[src/rtl/uc_pkg.sv]
// Shared types and decode helpers for the uc_multi control unit.
// The interrupt path is enabled with the UC_IRQ_EN macro.
package uc_pkg;

    typedef enum logic [1:0] {
        ST_FETCH = 2'd0,
        ST_EXEC  = 2'd1,
        ST_TRAP  = 2'd2,
        ST_IRQ   = 2'd3
    } state_t;

    localparam logic [5:0] OP_J    = 6'b110000;
    localparam logic [5:0] OP_JZ   = 6'b110001;
    localparam logic [5:0] OP_JNZ  = 6'b110010;
    localparam logic [5:0] OP_RETI = 6'b111111;

    localparam logic [2:0] ALU_IDLE = 3'b000;

    function automatic logic is_alu(input logic [5:0] op);
        return (op[5] == 1'b0);
    endfunction

    function automatic logic is_ldi(input logic [5:0] op);
        return (op[5:4] == 2'b10);
    endfunction

    function automatic logic is_call(input logic [5:0] op);
        return (op[5:2] == 4'b1110);
    endfunction

    function automatic logic is_ret(input logic [5:0] op);
        return (op[5:2] == 4'b1111);
    endfunction

endpackage

[src/rtl/uc_multi_stack_depth_ctr.sv]
// Up/down occupancy counter for the return stack with full/empty flags.
// Simultaneous inc and dec leave the count unchanged.
module stack_depth_ctr #(
    parameter int MAX = 16,
    parameter int W   = $clog2(MAX) + 1
) (
    input  logic         clk,
    input  logic         rst,
    input  logic         inc,
    input  logic         dec,
    output logic [W-1:0] count,
    output logic         full,
    output logic         empty
);

    localparam logic [W-1:0] ONE  = W'(1);
    localparam logic [W-1:0] TOP  = W'(MAX);

    // Occupancy register
    always_ff @(posedge clk or posedge rst) begin
        if (rst) begin
            count <= '0;
        end else if (inc && !dec) begin
            count <= count + ONE;
        end else if (dec && !inc) begin
            count <= count - ONE;
        end else begin
            count <= count;
        end
    end

    assign full  = (count == TOP);
    assign empty = (count == '0);

endmodule

[src/rtl/uc_multi.sv]
// Multicycle FETCH/EXEC control unit with return-stack depth tracking and traps.
// Optional interrupt entry/RETI support is enabled by defining UC_IRQ_EN.
module uc_multi
    import uc_pkg::*;
#(
    parameter  int STACK_DEPTH = 16,
    localparam int CNT_W       = $clog2(STACK_DEPTH) + 1
) (
    input  logic             clk,
    input  logic             reset,
    input  logic [5:0]       opcode,
    input  logic             z,
    input  logic             imem_valid,
`ifdef UC_IRQ_EN
    input  logic             irq,
    output logic             s_irq,
`endif
    output logic             ir_en,
    output logic             pc_en,
    output logic             s_inc,
    output logic             s_inm,
    output logic             we3,
    output logic             wez,
    output logic [2:0]       op_alu,
    output logic             push,
    output logic             pop,
    output logic             s_stack,
    output logic             stack_err,
    output logic [CNT_W-1:0] depth
);

    state_t state_r;
    state_t next_state_s;
    logic   full_s;
    logic   empty_s;
    logic   set_err_s;
`ifdef UC_IRQ_EN
    logic   ie_r;
    logic   set_ie_s;
    logic   clr_ie_s;
`endif

    stack_depth_ctr #(
        .MAX (STACK_DEPTH),
        .W   (CNT_W)
    ) u_depth (
        .clk   (clk),
        .rst   (reset),
        .inc   (push),
        .dec   (pop),
        .count (depth),
        .full  (full_s),
        .empty (empty_s)
    );

    // State register
    always_ff @(posedge clk or posedge reset) begin
        if (reset) begin
            state_r <= ST_FETCH;
        end else begin
            state_r <= next_state_s;
        end
    end

    // Sticky trap flag; only reset clears it
    always_ff @(posedge clk or posedge reset) begin
        if (reset) begin
            stack_err <= 1'b0;
        end else if (set_err_s) begin
            stack_err <= 1'b1;
        end else begin
            stack_err <= stack_err;
        end
    end

`ifdef UC_IRQ_EN
    // Interrupt enable: cleared on entry, restored by RETI
    always_ff @(posedge clk or posedge reset) begin
        if (reset) begin
            ie_r <= 1'b1;
        end else if (clr_ie_s) begin
            ie_r <= 1'b0;
        end else if (set_ie_s) begin
            ie_r <= 1'b1;
        end else begin
            ie_r <= ie_r;
        end
    end
`endif

    // Next state and Moore strobes from state plus the held opcode/z
    always_comb begin
        next_state_s = state_r;
        ir_en        = 1'b0;
        pc_en        = 1'b0;
        s_inc        = 1'b1;
        s_inm        = 1'b0;
        we3          = 1'b0;
        wez          = 1'b0;
        op_alu       = ALU_IDLE;
        push         = 1'b0;
        pop          = 1'b0;
        s_stack      = 1'b0;
        set_err_s    = 1'b0;
`ifdef UC_IRQ_EN
        s_irq        = 1'b0;
        set_ie_s     = 1'b0;
        clr_ie_s     = 1'b0;
`endif
        case (state_r)
            ST_FETCH: begin
`ifdef UC_IRQ_EN
                if (irq && ie_r) begin
                    next_state_s = ST_IRQ;
                end else if (imem_valid) begin
                    ir_en        = 1'b1;
                    next_state_s = ST_EXEC;
                end else begin
                    next_state_s = ST_FETCH;
                end
`else
                if (imem_valid) begin
                    ir_en        = 1'b1;
                    next_state_s = ST_EXEC;
                end else begin
                    next_state_s = ST_FETCH;
                end
`endif
            end
            ST_EXEC: begin
                next_state_s = ST_FETCH;
                pc_en        = 1'b1;
                if (is_alu(opcode)) begin
                    op_alu = opcode[4:2];
                    we3    = 1'b1;
                    wez    = 1'b1;
                end else if (is_ldi(opcode)) begin
                    we3   = 1'b1;
                    s_inm = 1'b1;
                end else if (opcode == OP_J) begin
                    s_inc = 1'b0;
                end else if (opcode == OP_JZ) begin
                    s_inc = ~z;
                end else if (opcode == OP_JNZ) begin
                    s_inc = z;
                end else if (is_call(opcode)) begin
                    // A full stack suppresses the push and the PC write
                    if (full_s) begin
                        pc_en        = 1'b0;
                        set_err_s    = 1'b1;
                        next_state_s = ST_TRAP;
                    end else begin
                        push    = 1'b1;
                        s_stack = 1'b1;
                        s_inc   = 1'b0;
                    end
                end else if (is_ret(opcode)) begin
                    if (empty_s) begin
                        pc_en        = 1'b0;
                        set_err_s    = 1'b1;
                        next_state_s = ST_TRAP;
                    end else begin
                        pop     = 1'b1;
                        s_stack = 1'b1;
`ifdef UC_IRQ_EN
                        set_ie_s = (opcode == OP_RETI);
`endif
                    end
                end else begin
                    s_inc = 1'b1;
                end
            end
            ST_TRAP: begin
                next_state_s = ST_TRAP;
            end
`ifdef UC_IRQ_EN
            ST_IRQ: begin
                next_state_s = ST_FETCH;
                clr_ie_s     = 1'b1;
                if (full_s) begin
                    set_err_s    = 1'b1;
                    next_state_s = ST_TRAP;
                end else begin
                    push    = 1'b1;
                    s_stack = 1'b1;
                    s_irq   = 1'b1;
                    pc_en   = 1'b1;
                    s_inc   = 1'b0;
                end
            end
`endif
            default: begin
                next_state_s = ST_FETCH;
            end
        endcase
    end

endmodule

[config.mk]
export PLATFORM = ihp-sg13g2
export DESIGN_NAME = uc_multi
export DESIGN_NICKNAME = d
export VERILOG_FILES = /design/src/rtl/uc_pkg.sv /design/src/rtl/uc_multi_stack_depth_ctr.sv /design/src/rtl/uc_multi.sv
export SDC_FILE = /design/constraint.sdc
export NUM_CORES = 1
export LEC_CHECK = 0
export BUFFER_PORTS_ARGS = -buffer_cell sg13g2_buf_2
export CAP_MARGIN = 20
export CORE_AREA = 17 17 80 83
export DETAILED_ROUTE_END_ITERATION = 10
export DIE_AREA = 0 0 97 100
export MAX_ROUTING_LAYER = Metal4
export PLACE_DENSITY = 0.46
export SYNTH_ARGS = -nofsm -noshare
export SYNTH_HDL_FRONTEND = slang
export SYNTH_SLANG_ARGS = --single-unit
[constraint.sdc]
create_clock -name clk -period 2.2 [get_ports clk]
set_input_delay 0.11 -clock clk [delete_from_list [all_inputs] [get_ports clk]]
set_output_delay 0.11 -clock clk [all_outputs]
set_load 0.01 [all_outputs]
# After elaboration in Yosys (flattened, before gate mapping)
# Index checks and enable logic that the tools add are counted.
dict set report word_totals {
  in_bits 10
  ff_bits 8
  out_inout_bits 18
  elab_cells 95
}
dict set report op_classes {
  addsub 2
  n_eq_ne 9
  muxes 73
  n_bitwise 1
  n_reduce_logical 7
}
# operator n
set op_table {}
lappend op_table {{1-bit 2-to-1 mux} 59}
lappend op_table {{6-bit == test (second input constant)} 3}
lappend op_table {{2-bit 2-to-1 mux} 9}
lappend op_table {{5-bit 2-to-1 mux} 2}
lappend op_table {{4-bit == test (second input constant)} 2}
lappend op_table {{3-bit 2-to-1 mux} 2}
lappend op_table {{2-bit case mux with 3 select lines} 1}
lappend op_table {{5-bit by 1-bit adder with 5-bit output (second input constant)} 1}
lappend op_table {{5-bit == test (second input constant)} 1}
lappend op_table {{5-bit zero test} 1}
lappend op_table {{5-bit by 1-bit subtractor with 5-bit output (second input constant)} 1}
lappend op_table {{2-bit == test (second input constant)} 2}
lappend op_table {{2-bit by 1-bit == test with 1-bit output (second input constant)} 1}
lappend op_table {{1-bit logical AND} 2}
lappend op_table {{1-bit zero test} 2}
lappend op_table {{2-bit zero test} 1}
lappend op_table {{2-bit nonzero test} 1}
lappend op_table {{1-bit NOT} 1}

# Depth between registers and ports, before layout
# Gate-level depths: netlist of run 1.
dict set report logic_depth {
  word_depth 13
  mapped_depth 5
  mapped_depth_nobuf 5
}

# Hierarchy
# From an unflattened synthesis of run 1, not the netlist that was laid out.
dict set report unflattened {
  hier_cells 57
  area_unflattened_um2 898.1
}
# mod cells_per_inst area_per_inst_um2 seq_area_each_um2 instances
set modules_own_cells {}
lappend modules_own_cells {stack_depth_ctr 25 480.7 244.9 1}
lappend modules_own_cells {uc_multi 32 417.3 147.0 1}

# Least setup slack after synthesis of run 1
# OpenSTA, ideal clock, no wires.
dict set report synth_timing {
  kind {reg2reg}
  from {reg u_depth.count[0]}
  to {reg u_depth.count[2]}
  t_required_ns 2.073
  stages_incl_launch_ff 6
  n_path_buf 0
  synth_period_minus_slack_ns 0.989
  arrival_time_ns 0.863
  setup_ns 0.127
  setup_slack_ns 1.211
  path_cell_list {dfrbpq_1 nor4_2 nand2_2 and2_2 mux2_1 xnor2_1}
}
dict set report synth_between {
  elab_cells_between_ends 28
  classes_between {add/sub: 2; eq/ne: 1; mux: 19; reduce/logical: 6}
}
# item line
set synth_lines {}
lappend synth_lines {{start: declaration} uc_multi_stack_depth_ctr.sv:11} ;# output logic [W-1:0] count,
lappend synth_lines {{start signal: assignment} uc_multi_stack_depth_ctr.sv:24} ;# count <= count + ONE;
lappend synth_lines {{start signal: assignment} uc_multi_stack_depth_ctr.sv:26} ;# count <= count - ONE;
lappend synth_lines {{start signal: assignment} uc_multi_stack_depth_ctr.sv:28} ;# count <= count;
lappend synth_lines {{5-bit == test *} uc_multi_stack_depth_ctr.sv:32} ;# assign full = (count == TOP);
lappend synth_lines {{1-bit 2-to-1 mux *} uc_multi.sv:148} ;# if (full_s) begin
lappend synth_lines {{1-bit 2-to-1 mux *} uc_multi.sv:146} ;# end else if (is_call(opcode)) begin
lappend synth_lines {{1-bit 2-to-1 mux *} uc_multi.sv:144} ;# end else if (opcode == OP_JNZ) begin
lappend synth_lines {{1-bit 2-to-1 mux *} uc_multi.sv:142} ;# end else if (opcode == OP_JZ) begin
lappend synth_lines {{1-bit 2-to-1 mux *} uc_multi.sv:140} ;# end else if (opcode == OP_J) begin
lappend synth_lines {{1-bit 2-to-1 mux *} uc_multi.sv:137} ;# end else if (is_ldi(opcode)) begin
lappend synth_lines {{1-bit 2-to-1 mux *} uc_multi.sv:133} ;# if (is_alu(opcode)) begin
lappend synth_lines {{1-bit 2-to-1 mux *} uc_multi.sv:110} ;# case (state_r)
lappend synth_lines {{net push} uc_multi.sv:25} ;# output logic push,
lappend synth_lines {{1-bit zero test} uc_multi_stack_depth_ctr.sv:25} ;# end else if (dec && !inc) begin
lappend synth_lines {{1-bit logical AND} uc_multi_stack_depth_ctr.sv:25}
lappend synth_lines {{2-bit nonzero test (no line)} n/a}
# Mark *: on every way through the listed nets, which the timed path passes. The rest lies on a longest branch. The select of a mux whose other input is x is not followed.
# A chain may end at the register's enable or synchronous reset.

# Worst setup path after layout of run 1
dict set report layout_timing {
  from {reg u_depth.count[2]}
  to {out pop}
}
dict set report layout_between {
  elab_chain_cells 10
}
# item line
set layout_lines {}
lappend layout_lines {{5-bit zero test} uc_multi_stack_depth_ctr.sv:33} ;# assign empty = (count == '0);
lappend layout_lines {{1-bit 2-to-1 mux} uc_multi.sv:158} ;# if (empty_s) begin
lappend layout_lines {{1-bit 2-to-1 mux} uc_multi.sv:157} ;# end else if (is_ret(opcode)) begin
lappend layout_lines {{1-bit 2-to-1 mux} uc_multi.sv:146}
lappend layout_lines {{1-bit 2-to-1 mux} uc_multi.sv:144}
lappend layout_lines {{1-bit 2-to-1 mux} uc_multi.sv:142}
lappend layout_lines {{1-bit 2-to-1 mux} uc_multi.sv:140}
lappend layout_lines {{1-bit 2-to-1 mux} uc_multi.sv:137}
lappend layout_lines {{1-bit 2-to-1 mux} uc_multi.sv:133}
lappend layout_lines {{1-bit 2-to-1 mux} uc_multi.sv:110}
lappend layout_lines {{end: declaration} uc_multi.sv:26} ;# output logic pop,
# No other way between the ends.

==> reports/qor.yml, run 1 <==
run_status:
  status: "completed"
global_route:
  grt_pass1_vias: 586
  groute.usage.overall_pct: 5.17
  use_metal4_pct: 0
  grt_max_degree: 9
  busiest_layer: "Metal2"
  grt_overflow: 0
  antenna_found_initial: 0
  grt.metal2_usage_pct: 8.42
  grt_pass1_wl_mm: 3.68
  use_metal3_pct: 6.53
setup_path:
  r2r-start: "u_depth.count[2]$_DFFE_PP0P_"
  critPathCaptureType: "output port"
  cp.arrival_ns: 1.12
  rrSetupSlack_ns: 1.10
  r2r_cells: 5
  cp.required_ns: 2.09
  critPathLaunchType: "flop"
  r2r-end: "u_depth.count[2]$_DFFE_PP0P_"
  crit_type: "flop to output port"
  cp_max_fo: 6
power_and_ir_drop:
  p_sw_mw: 0.145
  switching_share_pct: 28.5
  clkPwrFrac_pct: 11.6
  sequentialPowerShare_pct: 57.2
  ir_worst_vdd_mv: 0.755
  p_total_mw: 0.508
  p_leak_nw: 163
  pwr-share-comb_pct: 31.2
  internal_power_mw: 0.363
  power_density_nw_per_um2: 405
hold_path:
  hold_path_startpoint: "imem_valid"
  whs_path_depth: 3
  hold_end: "state_r[0]$_DFF_PP0_"
  worstHoldPathType: "input port to flop"
finish:
  area_growth_pct: 28.6
  final-instance-count-excl-fill: 95
  drive_gt1_share_pct: 40.0
  final_cell_area_sq_um: 1260
  antenna_cells: 0
  postLayoutCoreUtil_pct: 33.3
  finalNetCount: 107
  final_cell_mix: "30 x buf_2, 8 x dfrbpq_1, 5 x and2_1, 5 x nand2b_1, 5 x inv_1"
  layout_commonest_cell: "buf_2"
clock_tree:
  hold_buffers: 0
  htreeDepth: 1
  cts_buffer_depth: 2
  cts_made_buffers: 3
  clk_pin_slew_ns: 0.05
  post-cts-setup-buffers: 0
  cts.sinks: 8
  cts_resized: 0
  cts.root.buffer_cell: "buf_2"
  tritoncts: "built"
  clock_latency_ns: 0.15
floorplanning:
  std_cell_rows: 16
  fp.dieArea_sq_um: 9700
  die_h_microns: 100
  die_x_microns: 97
  core_sq_um: 3770
  initial_core_util_pct: 25.9
  tap_cells: 0
  ios: 28
place:
  place_hpwl_mm: 1.89
  pre_cts_ws_ns: 1.11
  port_buffers: 27
  gp_congestion: 0.672
  placed_cell_area_sq_um: 1230
  dp_cells: 92
timing:
  fin_crit_sh_pct: 56.1
  fin_tns_setup_ns: 0
  fin_skew_ns: 0.000537
  drv_fanout: 0
  relSlewSlack_pct: 90.5
  hold_viol_final: 0
  period_needed_ns: 1.23
  hold_ws_ns: 0.111
  setup_viol: 0
  rsz0062_at_grt: "no"
  final_max_slew_viol_count: 0
  fin_ws_ns: 0.965
  worst_slew_pin_slew_ns: 0.239
  timing.fmax_ghz: 0.810
logic_synthesis:
  ys.warnings.count: 1
  synth-seq-area-share_pct: 40.1
  synthCells: 64
  synth.avg_cell_area_sq_um: 15.3
  synth_cell_types: 27
  syn_nets: 74
  synth.ff_latch_count: 8
  syn_area_sq_um: 976
detailed_routing:
  final_antenna_net_count: 0
  wire_per_inst_microns: 24.5
  dr.pass1.iters: 4
  routed_via_density: 5.47
  num_vias: 520
  routed_wirelength_mm: 2.32
  dr.first_iter.drc_count: 34
  post-route-drc-count: 0
job:
  max-cap-violations: 0
==> power groups by stage <==
stage | clock network, mW | registers (mW) | logic [mW]
after floorplan | 0 | 0.303 | 0.0770
after global placement | 0 | 0.295 | 0.164
after detailed placement | 0 | 0.296 | 0.162
after CTS | 0.0607 | 0.293 | 0.163
after global routing | 0.0655 | 0.298 | 0.175
final | 0.0589 | 0.291 | 0.159
==> worst max-delay path, cell delays in order, from the launching register on <==
cell and delay (ns):
dfrbpq_1 0.23, nor4_2 0.26, and2_1 0.20, or2_2 0.14, nor2_1 0.05, buf_2 0.09
==> cells in the mapped netlist (all sizes together) <==
cell    instances  area (sq um)
dfrbpq          8           392
and2            6          56.2
nand2b          6          59.9
a21oi           5          50.8
inv             5          27.2
nor3            4          43.5
a21o            3          38.1
nand2           3          25.4
nor2b           3          27.2
nor4            3          43.5
o21ai           3          27.2
xor2            3          43.5
nand3           2          18.1
nor2            2          14.5
xnor2           2          29.0
and3            1          12.7
mux2            1          18.1
nand3b          1          12.7
nand4           1          10.9
or2             1          10.9
or3             1          14.5
==> per-layer routing <==
metal   vias to the layer above  routed length [microns]
Metal5                        -                        0
Metal4                        0                       10
Metal3                        2                     1210
Metal2                      232                     1100
Metal1                      286                        -
==> logic make-up after synthesis <==
group | share of synthesized area [%]
flip-flops | 40.1
AND/OR/NAND/NOR | 35.9
AO/OA/AOI/OAI | 11.9
XOR/XNOR | 7.43
multiplexers | 1.86
buffers and inverters | 2.79
==> sequential cells by signal, summed over array words and instances (netlist names) <==
register and count:
u_depth.count 5, state_r 2, stack_err 1
==> final cells by class <==
| cell class | instances | area (sq um) |
|---|---|---|
| clock buffer | 3 | 27.2 |
| fill | 260 | 2520 |
| inverter | 5 | 27.2 |
| multi-input combinational | 51 | 557 |
| sequential | 8 | 392 |
| timing repair buffer | 28 | 252 |
==> worst max-delay path by stage <==
| stage | startpoint | to | slack [ns] | cells after the start |
|---|---|---|---|---|
| floorplan | u_depth.count[0]$_DFFE_PP0P_ | u_depth.count[2]$_DFFE_PP0P_ | 1.21 | 5 |
| global placement | u_depth.count[2]$_DFFE_PP0P_ | u_depth.count[2]$_DFFE_PP0P_ | 1.11 | 5 |
| detailed placement | u_depth.count[2]$_DFFE_PP0P_ | u_depth.count[2]$_DFFE_PP0P_ | 1.11 | 5 |
| CTS | u_depth.count[2]$_DFFE_PP0P_ | pop | 0.94 | 5 |
| global route | u_depth.count[2]$_DFFE_PP0P_ | pop | 0.86 | 5 |
| finish | u_depth.count[2]$_DFFE_PP0P_ | pop | 0.97 | 5 |
Power figures use the tool's default switching activity.
==> inputs of run 2 (changes only) <==
- clock period: 2.2 -> 1.3 ns (I/O delays scaled with it)
==> reports/qor.yml, run 2 (synthesis gave the netlist of run 1 again) <==
power_and_ir_drop:
  power_density_nw_per_um2: 682  # +68%
  ir_worst_vdd_mv: 5.67  # +650%
  p_leak_nw: 159  # -1.9%
  p_total_mw: 0.856  # +68%
global_route:
  use_metal3_pct: 6.00  # -0.53 points
  busiest_layer: "Metal2"
  antenna_found_initial: 0  # unchanged
  grt_pass1_vias: 581  # -0.85%
  grt_overflow: 0  # unchanged
  grt_max_degree: 9  # unchanged
  use_metal4_pct: 0  # unchanged
  grt.metal2_usage_pct: 8.63  # +0.21 points
  grt_pass1_wl_mm: 3.65  # -0.79%
  groute.usage.overall_pct: 5.01  # -0.16 points
finish:
  final_cell_area_sq_um: 1260  # unchanged
  drive_gt1_share_pct: 40.0  # unchanged
  top_regs: "u_depth.count x5, state_r x2, stack_err x1"
  largest_reg_flops: 5  # unchanged
  layout_commonest_cell: "buf_2"
  area_growth_pct: 28.6  # unchanged
  largest-register: "u_depth.count"
  finalNetCount: 107  # unchanged
  antenna_cells: 0  # unchanged
  postLayoutCoreUtil_pct: 33.3  # unchanged
  final_cell_mix: "30 x buf_2, 8 x dfrbpq_1, 5 x and2_1, 5 x nand2b_1, 5 x inv_1"
  final-instance-count-excl-fill: 95  # unchanged
hold_path:
  whs_path_depth: 3  # unchanged
  worstHoldPathType: "input port to flop"
detailed_routing:
  dr.pass1.iters: 2  # -2
  routed_wirelength_mm: 2.23  # -3.9%
  num_vias: 518  # -0.38%
  post-route-drc-count: 0  # unchanged
  wire_per_inst_microns: 23.5  # -3.9%
  routed_via_density: 5.45  # -0.38%
  final_antenna_net_count: 0  # unchanged
  dr.first_iter.drc_count: 16  # -53%
setup_path:
  critPathCaptureType: "output port"
  cp_max_fo: 6  # unchanged
  cp.arrival_ns: 1.12  # about the same
  r2r_cells: 5  # unchanged
  crit_type: "flop to output port"
  critPathLaunchType: "flop"
  cp.required_ns: 1.24  # -0.85 ns
clock_tree:
  cts_resized: 0  # unchanged
  cts_buffer_depth: 2  # unchanged
  post-cts-setup-buffers: 0  # unchanged
  cts.root.buffer_cell: "buf_2"
  cts_made_buffers: 3  # unchanged
  cts.sinks: 8  # unchanged
  tritoncts: "built"
  htreeDepth: 1  # unchanged
  clock_latency_ns: 0.15  # about the same
  hold_buffers: 0  # unchanged
  clk_pin_slew_ns: 0.05  # about the same
timing:
  setup_viol: 0  # unchanged
  hold_viol_final: 0  # unchanged
  fin_skew_ns: 0.000132  # -0.000405 ns
  hold_ws_ns: 0.0766  # -0.0347 ns
  final_max_slew_viol_count: 0  # unchanged
  relSlewSlack_pct: 90.7  # +0.24 points
  timing.fmax_ghz: 0.841
  worst_slew_pin_slew_ns: 0.233  # -0.00608 ns
  fin_crit_sh_pct: 91.4
  rsz0062_at_grt: "no"
  fin_ws_ns: 0.112  # -0.853 ns
  fin_tns_setup_ns: 0  # unchanged
  period_needed_ns: 1.19
  drv_fanout: 0  # unchanged
place:
  place_hpwl_mm: 1.83  # -2.9%
  gp_congestion: 0.694  # +3.2%
  dp_cells: 92  # unchanged
  pre_cts_ws_ns: 0.213  # -0.898 ns
  port_buffers: 27  # unchanged
  placed_cell_area_sq_um: 1230  # unchanged
floorplanning:
  std_cell_rows: 16  # unchanged
  fp.dieArea_sq_um: 9700  # unchanged
  die_x_microns: 97  # unchanged
  core_sq_um: 3770  # unchanged
  ios: 28  # unchanged
  initial_core_util_pct: 25.9  # unchanged
  tap_cells: 0  # unchanged
  die_h_microns: 100  # unchanged
run_status:
  status: "completed"
job:
  max-cap-violations: 0  # unchanged
-- run 2: cell counts in the layout (fill, tap and decap cells not counted) --
Identical to the previous run, type by type.
-- run 2: area by class of cell --
cell class | instances | area, sq um
Fill cell | 271 | 2520
Clock buffer | 3 | 27.2
Inverter | 5 | 27.2
Sequential cell | 8 | 392
Multi-Input combinational cell | 51 | 557
Timing Repair Buffer | 28 | 252
-- run 2: worst paths after layout --
kind / startpoint / slack (ns) / to
min: imem_valid / 0.08 / state_r[0]$_DFF_PP0_
max reg2reg: u_depth.count[2]$_DFFE_PP0P_ / 0.20 / u_depth.count[2]$_DFFE_PP0P_
max: u_depth.count[2]$_DFFE_PP0P_ / 0.11 / pop
min in group asynchronous: reset / 0.30 / u_depth.count[0]$_DFFE_PP0P_
min reg2reg: state_r[1]$_DFF_PP0_ / 0.29 / state_r[0]$_DFF_PP0_
max in group asynchronous: reset / 0.98 / state_r[0]$_DFF_PP0_
-- run 2: report_power, final --
part,internal [mW],total (mW),switching [mW]
logic,0.137,0.263,0.126
clock network,0.0456,0.0958,0.0501
registers,0.432,0.497,0.0647
-- run 2: layer usage --
| layer | part of all wire, % | wire length, microns |
|---|---|---|
| Metal5 | 0 | 0 |
| Metal4 | 0.85 | 19 |
| Metal2 | 47 | 1050 |
| Metal3 | 52 | 1160 |
-- run 2: worst max-delay path: stages (launching register included) --
cell,delay (ns)
dfrbpq_1,0.24
nor4_2,0.26
and2_1,0.20
or2_2,0.15
nor2_1,0.05
buf_2,0.08
==> inputs of run 3 (changes only) <==
- CORE_AREA: 17 17 80 83 -> 20 20 83 86
- DIE_AREA: 0 0 97 100 -> 0 0 103 106
==> reports/qor.yml, run 3 (synthesis gave the netlist of run 1 again) <==
clock_tree:
  hold_buffers: 0  # unchanged
  post-cts-setup-buffers: 0  # unchanged
  cts.sinks: 8  # unchanged
  cts_buffer_depth: 2  # unchanged
  cts_made_buffers: 3  # unchanged
  tritoncts: "built"
  cts_resized: 0  # unchanged
  cts.root.buffer_cell: "buf_2"
  clk_pin_slew_ns: 0.05  # about the same
  htreeDepth: 1  # unchanged
  clock_latency_ns: 0.15  # about the same
power_and_ir_drop:
  p_sw_mw: 0.239  # -0.90%
  power_density_nw_per_um2: 680  # -0.24%
  pwr-share-comb_pct: 30.5  # -0.2 points
  sequentialPowerShare_pct: 58.3  # +0.2 points
  switching_share_pct: 28.0  # -0.18 points
  internal_power_mw: 0.615  # about the same
  p_total_mw: 0.854  # -0.24%
  p_leak_nw: 161  # +0.74%
  ir_worst_vdd_mv: 1.31  # -77%
  clkPwrFrac_pct: 11.2  # about the same
timing:
  rsz0062_at_grt: "no"
  relSlewSlack_pct: 91.3  # +0.61 points
  drv_fanout: 0  # unchanged
  fin_ws_ns: 0.137  # +0.0253 ns
  fin_tns_setup_ns: 0  # unchanged
  hold_viol_final: 0  # unchanged
  timing.fmax_ghz: 0.860  # +2.2%
  fin_skew_ns: 0.00214  # +0.00201 ns
  period_needed_ns: 1.16  # -0.0253 ns
  hold_ws_ns: 0.0665  # -0.0100 ns
  fin_crit_sh_pct: 89.5  # -1.9 points
  final_max_slew_viol_count: 0  # unchanged
  setup_viol: 0  # unchanged
  worst_slew_pin_slew_ns: 0.217  # -0.0153 ns
setup_path:
  r2r-end: "u_depth.count[2]$_DFFE_PP0P_"
  cp.arrival_ns: 1.10  # -0.02 ns
  r2r_cells: 5  # unchanged
  critPathLaunchType: "flop"
  critPathCaptureType: "output port"
  r2r-start: "u_depth.count[2]$_DFFE_PP0P_"
  cp.required_ns: 1.24  # about the same
  crit_type: "flop to output port"
  cp_max_fo: 6  # unchanged
  rrSetupSlack_ns: 0.22  # +0.02 ns
finish:
  largest_reg_flops: 5  # unchanged
  final_cell_mix: "30 x buf_2, 8 x dfrbpq_1, 5 x and2_1, 5 x nand2b_1, 5 x inv_1"
  finalNetCount: 107  # unchanged
  layout_commonest_cell: "buf_2"
  top_regs: "u_depth.count x5, state_r x2, stack_err x1"
  largest-register: "u_depth.count"
  antenna_cells: 0  # unchanged
  drive_gt1_share_pct: 40.0  # unchanged
  postLayoutCoreUtil_pct: 33.3  # unchanged
  area_growth_pct: 28.6  # unchanged
global_route:
  grt_overflow: 0  # unchanged
  grt_max_degree: 9  # unchanged
  grt_pass1_wl_mm: 3.52  # -3.6%
  grt_pass1_vias: 572  # -1.5%
  antenna_found_initial: 0  # unchanged
  groute.usage.overall_pct: 4.30  # -0.71 points
place:
  port_buffers: 27  # unchanged
  gp_congestion: 0.728  # +4.8%
  pre_cts_ws_ns: 0.211  # -0.00184 ns
  place_hpwl_mm: 1.92  # +4.6%
hold_path:
  whs_path_depth: 3  # unchanged
  hold_path_startpoint: "imem_valid"
  hold_end: "state_r[0]$_DFF_PP0_"
  worstHoldPathType: "input port to flop"
floorplanning:
  die_x_microns: 103  # +6.2%
  ios: 28  # unchanged
  core_sq_um: 3770  # unchanged
  fp.dieArea_sq_um: 10900  # +13%
  initial_core_util_pct: 25.9  # unchanged
  std_cell_rows: 16  # unchanged
  tap_cells: 0  # unchanged
  die_h_microns: 106  # +6.0%
detailed_routing:
  post-route-drc-count: 0  # unchanged
  routed_via_density: 5.37  # -1.5%
  wire_per_inst_microns: 24.1  # +2.3%
  dr.pass1.iters: 2  # unchanged
  num_vias: 510  # -1.5%
  final_antenna_net_count: 0  # unchanged
  dr.first_iter.drc_count: 34  # +18
  routed_wirelength_mm: 2.29  # +2.3%
job:
  max-cap-violations: 0  # unchanged
run_status:
  status: "completed"
## run 3: cell counts in the layout (fill, tap and decap cells not counted)
Identical to the previous run, type by type.
## run 3: critical path: stages (launching register included)
cell and delay (ns):
dfrbpq_1 0.24, nor4_2 0.25, and2_1 0.19, or2_2 0.14
nor2_1 0.04, buf_2 0.09
## run 3: layout make-up
| type | instances | area, sq um |
|---|---|---|
| repair buffers | 28 | 252 |
| clock buffers | 3 | 27.2 |
| fillers | 264 | 2520 |
| inverters | 5 | 27.2 |
| flip-flops and latches | 8 | 392 |
| multi-input cells | 51 | 557 |
## run 3: routing by layer
layer / vias up / routed length, microns / track usage [%]
Metal1: 287 / - / -
Metal2: 223 / 1090 / 6.94
Metal3: 0 / 1200 / 5.50
Metal4: 0 / 0 / 0
Metal5: - / 0 / -
## run 3: worst max-delay path by stage
stage / start / end / slack [ns] / cells after the start
2_1_floorplan: u_depth.count[0]$_DFFE_PP0P_ / u_depth.count[2]$_DFFE_PP0P_ / 0.31 / 5
3_3_place_gp: u_depth.count[2]$_DFFE_PP0P_ / u_depth.count[2]$_DFFE_PP0P_ / 0.20 / 5
3_5_place_dp: u_depth.count[2]$_DFFE_PP0P_ / u_depth.count[2]$_DFFE_PP0P_ / 0.21 / 5
4_1_cts: u_depth.count[2]$_DFFE_PP0P_ / pop / 0.10 / 5
5_1_grt: u_depth.count[2]$_DFFE_PP0P_ / pop / 0.03 / 5
6_report: u_depth.count[2]$_DFFE_PP0P_ / pop / 0.14 / 5
## run 3: power groups by stage
stage / logic, mW / registers (mW) / clock network, mW
final: 0.261 / 0.498 / 0.0955
after global routing: 0.288 / 0.506 / 0.110
after CTS: 0.268 / 0.501 / 0.0986
after detailed placement: 0.267 / 0.505 / 0
after global placement: 0.278 / 0.504 / 0
after floorplan: 0.130 / 0.512 / 0
## run 3: per-stage QoR
stage	area, sq um	std cells
after global placement	1230	92
after CTS	1260	95
after global routing	1260	95
final	1260	95
after detailed placement	1230	92
after floorplan	976	64
